File: config.mk
export PLATFORM = ihp-sg13g2
export DESIGN_NAME = l2b_sio_rtn_assembler
export DESIGN_NICKNAME = d
export VERILOG_FILES = /design/src/rtl/l2_sio_pkg.sv /design/src/rtl/l2b_sio_line_fifo.sv /design/src/rtl/l2b_sio_rtn_assembler.sv
export SDC_FILE = /design/constraint.sdc
export NUM_CORES = 2
export LEC_CHECK = 0
export ABC_AREA = 1
export BUFFER_PORTS_ARGS = -buffer_cell sg13g2_buf_2
export CORE_AREA = 20 20 491 494
export CTS_CLUSTER_DIAMETER = 60
export DETAILED_ROUTE_END_ITERATION = 6
export DIE_AREA = 0 0 511 514
export HOLD_SLACK_MARGIN = 0.02
export MAX_ROUTING_LAYER = Metal4
export PLACE_DENSITY = 0.87
export SETUP_SLACK_MARGIN = 0.05
export SYNTH_ARGS = -nofsm -noshare
export SYNTH_HDL_FRONTEND = slang
export SYNTH_SLANG_ARGS = --single-unit
File: constraint.sdc
create_clock -name iol2clk -period 3.6 [get_ports iol2clk]
set_clock_uncertainty 0.15 [all_clocks]
set_input_delay 0.18 -clock iol2clk [delete_from_list [all_inputs] [get_ports iol2clk]]
set_output_delay 0.18 -clock iol2clk [all_outputs]
set_load 0.05 [all_outputs]
File: src/rtl/l2_sio_pkg.sv
// Shared types and helpers for the L2-to-SIO read-return path.
package l2_sio_pkg;

    localparam int L2_NUM_BEATS = 16;

    typedef enum logic {
        ST_IDLE,
        ST_DATA
    } asm_state_t;

    typedef struct packed {
        logic [31:0]                ctag;
        logic [32*L2_NUM_BEATS-1:0] data;
        logic                       ue;
        logic                       pe;
    } line_t;

    // Even parity: the stored bit is the XOR of the 16 bits it covers.
    function automatic logic even_par16(input logic [15:0] d);
        return ^d;
    endfunction

endpackage

File: src/rtl/l2b_sio_line_fifo.sv
// Two-entry valid/ready line buffer; a push into a full buffer without a same-cycle pop is dropped and flagged.
module l2b_sio_line_fifo #(
    parameter int WIDTH = 8
) (
    input  logic             iol2clk,
    input  logic             reset,
    input  logic             wr_en,
    input  logic [WIDTH-1:0] wr_data,
    input  logic             rd_rdy,
    output logic             rd_vld,
    output logic [WIDTH-1:0] rd_data,
    output logic             ovf
);

    logic [WIDTH-1:0] mem_q [2];
    logic             wr_ptr_q;
    logic             rd_ptr_q;
    logic [1:0]       count_q;
    logic             pop;
    logic             push;
    logic             full;

    assign full   = (count_q == 2'd2);
    assign rd_vld = (count_q != 2'd0);
    assign pop    = rd_vld & rd_rdy;
    // A full buffer still accepts a write when the head leaves in the same cycle.
    assign push   = wr_en & (~full | pop);
    assign ovf    = wr_en & full & ~pop;
    assign rd_data = mem_q[rd_ptr_q];

    always_ff @(posedge iol2clk) begin
        if (reset) begin
            for (int i = 0; i < 2; i++) begin
                mem_q[i] <= '0;
            end
            wr_ptr_q <= 1'b0;
            rd_ptr_q <= 1'b0;
            count_q  <= 2'd0;
        end else begin
            if (push) begin
                mem_q[wr_ptr_q] <= wr_data;
                wr_ptr_q        <= ~wr_ptr_q;
            end
            if (pop) begin
                rd_ptr_q <= ~rd_ptr_q;
            end
            case ({push, pop})
                2'b10:   count_q <= count_q + 2'd1;
                2'b01:   count_q <= count_q - 2'd1;
                default: count_q <= count_q;
            endcase
        end
    end

endmodule

File: src/rtl/l2b_sio_rtn_assembler.sv
// Per-bank receive stage: assembles a ctag header plus NUM_BEATS data beats into a line,
// accumulates parity/UE status, and buffers completed lines for the SIO outbound logic.
module l2b_sio_rtn_assembler
    import l2_sio_pkg::*;
#(
    parameter int NUM_BEATS = L2_NUM_BEATS,
    parameter int BANK_ID   = 0
) (
    input  logic                   iol2clk,
    input  logic                   reset,
    input  logic                   l2b_sio_ctag_vld,
    input  logic [31:0]            l2b_sio_data,
    input  logic [1:0]             l2b_sio_parity,
    input  logic                   l2b_sio_ue_err,
    output logic                   out_vld,
    input  logic                   out_rdy,
    output logic [31:0]            out_ctag,
    output logic [32*NUM_BEATS-1:0] out_data,
    output logic                   out_ue,
    output logic                   out_pe,
    output logic [2:0]             out_bank,
    output logic                   ovf_err,
    output logic                   proto_err,
    input  logic                   err_clr
);

    localparam int CNT_W  = $clog2(NUM_BEATS);
    localparam int DATA_W = 32 * NUM_BEATS;
    localparam int LINE_W = 32 + DATA_W + 2;
    localparam logic [CNT_W-1:0] LAST_BEAT = CNT_W'(NUM_BEATS - 1);

    asm_state_t        state_q;
    asm_state_t        state_d;
    logic [CNT_W-1:0]  beat_cnt_q;
    logic [31:0]       ctag_q;
    logic [DATA_W-1:0] data_q;
    logic [DATA_W-1:0] data_merged;
    logic              ue_acc_q;
    logic              pe_acc_q;
    logic              beat_pe;
    logic              is_last;
    logic              commit;
    logic              proto_set;
    logic              fifo_ovf;
    logic [LINE_W-1:0] commit_line;
    logic [LINE_W-1:0] head_line;

    assign beat_pe = (l2b_sio_parity[1] != even_par16(l2b_sio_data[31:16]))
                   | (l2b_sio_parity[0] != even_par16(l2b_sio_data[15:0]));
    assign is_last = (beat_cnt_q == LAST_BEAT);

    always_ff @(posedge iol2clk) begin
        if (reset) begin
            state_q <= ST_IDLE;
        end else begin
            state_q <= state_d;
        end
    end

    always_comb begin
        state_d = state_q;
        case (state_q)
            ST_IDLE: if (l2b_sio_ctag_vld) state_d = ST_DATA;
            ST_DATA: begin
                if (l2b_sio_ctag_vld) begin
                    state_d = ST_DATA;
                end else if (is_last) begin
                    state_d = ST_IDLE;
                end
            end
            default: state_d = ST_IDLE;
        endcase
    end

    // A header during DATA restarts capture and is reported as a framing violation.
    always_comb begin
        commit    = 1'b0;
        proto_set = 1'b0;
        if (state_q == ST_DATA) begin
            if (l2b_sio_ctag_vld) begin
                proto_set = 1'b1;
            end else if (is_last) begin
                commit = 1'b1;
            end
        end
    end

    always_comb begin
        data_merged = data_q;
        data_merged[32*int'(beat_cnt_q) +: 32] = l2b_sio_data;
    end

    // The final beat goes straight into the committed line rather than through data_q.
    assign commit_line = {ctag_q, data_merged, ue_acc_q | l2b_sio_ue_err, pe_acc_q | beat_pe};

    always_ff @(posedge iol2clk) begin
        if (reset) begin
            ctag_q     <= '0;
            data_q     <= '0;
            beat_cnt_q <= '0;
            ue_acc_q   <= 1'b0;
            pe_acc_q   <= 1'b0;
        end else if (l2b_sio_ctag_vld) begin
            ctag_q     <= l2b_sio_data;
            pe_acc_q   <= beat_pe;
            ue_acc_q   <= 1'b0;
            beat_cnt_q <= '0;
        end else if (state_q == ST_DATA) begin
            data_q   <= data_merged;
            ue_acc_q <= ue_acc_q | l2b_sio_ue_err;
            pe_acc_q <= pe_acc_q | beat_pe;
            if (!is_last) begin
                beat_cnt_q <= beat_cnt_q + 1'b1;
            end
        end
    end

    // Clearing wins over a same-cycle set, so that event is not recorded.
    always_ff @(posedge iol2clk) begin
        if (reset) begin
            ovf_err   <= 1'b0;
            proto_err <= 1'b0;
        end else if (err_clr) begin
            ovf_err   <= 1'b0;
            proto_err <= 1'b0;
        end else begin
            if (fifo_ovf)  ovf_err   <= 1'b1;
            if (proto_set) proto_err <= 1'b1;
        end
    end

    l2b_sio_line_fifo #(
        .WIDTH (LINE_W)
    ) u_line_fifo (
        .iol2clk (iol2clk),
        .reset   (reset),
        .wr_en   (commit),
        .wr_data (commit_line),
        .rd_rdy  (out_rdy),
        .rd_vld  (out_vld),
        .rd_data (head_line),
        .ovf     (fifo_ovf)
    );

    assign out_ctag = head_line[LINE_W-1 -: 32];
    assign out_data = head_line[2 +: DATA_W];
    assign out_ue   = head_line[1];
    assign out_pe   = head_line[0];
    assign out_bank = 3'(BANK_ID);

endmodule

==> results.md <==
* Hold endpoint: u_line_fifo.mem_q[0][500]$_SDFFCE_PN0P_
* Vias at 68600
* Unique masters post-synth at 28
* Max-Cap Viols at 0
* Hpwl dp at 262000 um
* Clock Sink Count at 1650
* First-pass GRT wire length at 527000 um
* Critical path capture point type: flip-flop
* Initial antenna violation count at 1
* Placer Congestion at 0.685
* Setup TNS Final at 0 ps
* Register area share after synthesis at 0.573
* Status: complete, but fails checks
* Height of the die at slightly above 500 um
* Post_cts resized at 0
* DR WL/cell at roughly 34 um
* Power per cell area at between 200 and 300 nW/um^2
* Reg2Reg Depth at 17
* Period utilization at 0.759
* 1st-pass router iterations at 7
* Largest net degree at the start of global routing at 17
* FF+latch count, synth at around 1700
* Crit-path max FO at 8
* CTS tree: done
* Slew HR at 0.692
* WP data required at 3750 ps
* DIE WIDTH at 511 um
* Skew-Pair Late Insertion Delay at 440 ps
* Number of routed nets with antenna violations at 0
* Peak VDD IR at roughly 9 mV
* Worst hold path cell count at 2
* Vias in the first global route at 65600
* Crit path time final at 2730 ps
* Total congestion overflow at 0
* Syn Std Cell Area at 141000 um^2
* CP Launch Type: flip-flop
* Setup WS post-layout at 866 ps
* Violations in the final reports: max-fanout violations
* Port Buffers at 588
* Yosys warns at 1
* Max-slew violation count at 0
* Worst-Margin Slew at approximately 770 ps
* Post-CTS setup buffers at 0
* Final Power at approximately 46 mW
* CTS root buffer: buf_16
* Initial Utilization at 0.639
* Die Footprint at around 260000 um^2
* Post-Synthesis Cells at 7764
* CTS clock-pin slew for the worst setup and hold paths at 30 ps
* Pre-CTS setup slack at between 900 and 1000 ps
* Max-fanout violation count at 1
* DRC viols at 0
* CP arrival at 2880 ps
* Number of diodes at 0
* Vias per cell at 6.47
* Cell row count at 124
* Min-delay src: u_line_fifo.mem_q[0][500]$_SDFFCE_PN0P_
* R2r setup slk at 870 ps
* Worst min path class: flip-flop to flip-flop
* Final Setup Violations at 0
* Final-layout fill cell count at ~8000
* Share of cells above drive strength 1 at 0.124
* Cts bufs inserted at 262
* I/O Pins at 592
* Area grow syn2layout at 20.6%
* Final hold viol count at 0
* Initial drt markers at 6360
* Final net count at 10600
* Leak at 4450 nW
* CTS Hold Bufs at 35
* Max Fclk at 0.366 GHz
* RSZ-0062 raised after global routing: no
* Crit path kind: flip-flop to flip-flop
* Overall Global Routing Usage at 0.235
* Worst reg2reg startpoint: beat_cnt_q[2]$_SDFFE_PP0P_
* Crit Reg-Reg Endpoint: u_line_fifo.mem_q[1][385]$_SDFFCE_PN0P_
* # H-tree levels at 5
* Core area at between 200000 and 250000 um^2
* Routed wire length at 361000 um
* Tapcells at 0
* Avg Inst Size Synth at 18.2 um^2
* Worst-case clock buffer depth at 4
power by group:
part | total, mW | internal [mW] | switching, mW
registers | 25.4 | 25.3 | 0.144
clock network | 16.9 | 11.2 | 5.73
logic | 3.27 | 1.29 | 1.98
synth_stat cells (all sizes together):
master	number	area, um^2
o21ai	1833	16600
inv	473	2600
and3	1	12.7
nand2	1353	11200
nand3b	1	12.7
buf	664	8450
a21o	1	12.7
nand3	9	81.6
tiehi	1	7.26
a21oi	586	5320
xnor2	25	363
dfrbpq	1650	80800
nand2b	3	27.2
a22oi	256	2780
mux2	546	9910
nor2b	3	27.2
nor2	348	2540
tielo	1	7.26
xor2	10	145
registers in the layout (all words and copies together) (netlist names), named ones only:
| name | flops |
|---|---|
| u_line_fifo.mem_q | 1092 |
| data_q | 512 |
| ctag_q | 32 |
| beat_cnt_q | 4 |
| u_line_fifo.count_q | 2 |
| ovf_err | 1 |
| pe_acc_q | 1 |
| proto_err | 1 |
| state_q | 1 |
| u_line_fifo.rd_ptr_q | 1 |
| u_line_fifo.wr_ptr_q | 1 |
| ue_acc_q | 1 |
logic make-up after synthesis:
group                     share of synthesized area
muxes                                        0.0703
DFF                                           0.573
and+or+nand+nor                              0.0987
other                                      0.000103
xor gates and xnor gates                    0.00360
buffers and inverters                        0.0784
AOI/OAI and AO/OA                             0.175
stage by stage:
| step | util | instances | hold slack, ps | area (um^2) |
|---|---|---|---|---|
| after detailed placement | 0.711 | 10300 | 131 | 157000 |
| after floorplan | - | 9415 | 112 | 153000 |
| final | 0.771 | 10600 | 135 | 170000 |
| after global routing | 0.771 | 10600 | 51.1 | 170000 |
| after CTS | 0.771 | 10600 | 20.2 | 170000 |
| after global placement | 0.711 | 10300 | 125 | 157000 |
area by class of cell:
type                            instances  area (um^2)  share of cell area
Clock inverter                         15          116            0.000683
Multi-Input combinational cell       4975        49100               0.289
Timing Repair Buffer                 1558        12800              0.0755
Clock buffer                          277        12500              0.0738
Sequential cell                      1650        80800               0.475
Tie cell                             1653        12000              0.0706
Inverter                              473         2600              0.0153
critical path, stage by stage, from the launching register on:
cell and delay (ps):
dfrbpq_1 300, inv_8 60, nor2_2 70, inv_2 70, nor2_2 90, nand2_2 130
inv_4 50, nand2_2 70, inv_2 50, nand2_2 150, buf_1 230, buf_1 200
buf_1 200, buf_1 190, buf_1 160, buf_1 150, buf_1 150, o21ai_1 120
cell usage in the layout, fill, tap and decap left out, drive strengths merged:
master,netlist,layout
xnor2,25,25
dfrbpq,1650,1650
nor2,348,348
tiehi,1,1650
and3,1,1
xor2,10,10
a22oi,256,256
nand2,1353,1353
tielo,1,3
a21oi,586,586
nor2b,3,3
nand3b,1,1
nand2b,3,3
buf,664,1800
mux2,546,546
o21ai,1833,1833
dlygate4sd3,0,35
a21o,1,1
inv,473,488
nand3,9,9
how the worst max path moves through the flow:
stage | from | end | slack, ps | cells after the start
after floorplan | beat_cnt_q[1]$_SDFFE_PP0P_ | u_line_fifo.mem_q[1][260]$_SDFFCE_PN0P_ | 1900 | 22
after global placement | beat_cnt_q[0]$_SDFFE_PP0P_ | data_q[52]$_SDFFE_PP0P_ | 1050 | 11
after detailed placement | beat_cnt_q[2]$_SDFFE_PP0P_ | u_line_fifo.mem_q[1][305]$_SDFFCE_PN0P_ | 970 | 17
after CTS | flip-flop | out_data[61] | 900 | 7
after global routing | beat_cnt_q[0]$_SDFFE_PP0P_ | u_line_fifo.mem_q[1][438]$_SDFFCE_PN0P_ | 680 | 13
final | beat_cnt_q[2]$_SDFFE_PP0P_ | u_line_fifo.mem_q[1][385]$_SDFFCE_PN0P_ | 870 | 17
routing by layer:
metal	share of wire	global-route usage	wire, um
Metal2	0.49	0.428	177000
Metal3	0.41	0.251	149000
Metal4	0.096	0.0220	34500
Metal5	0	-	0
No activity file was read; power rests on OpenSTA's default activity.
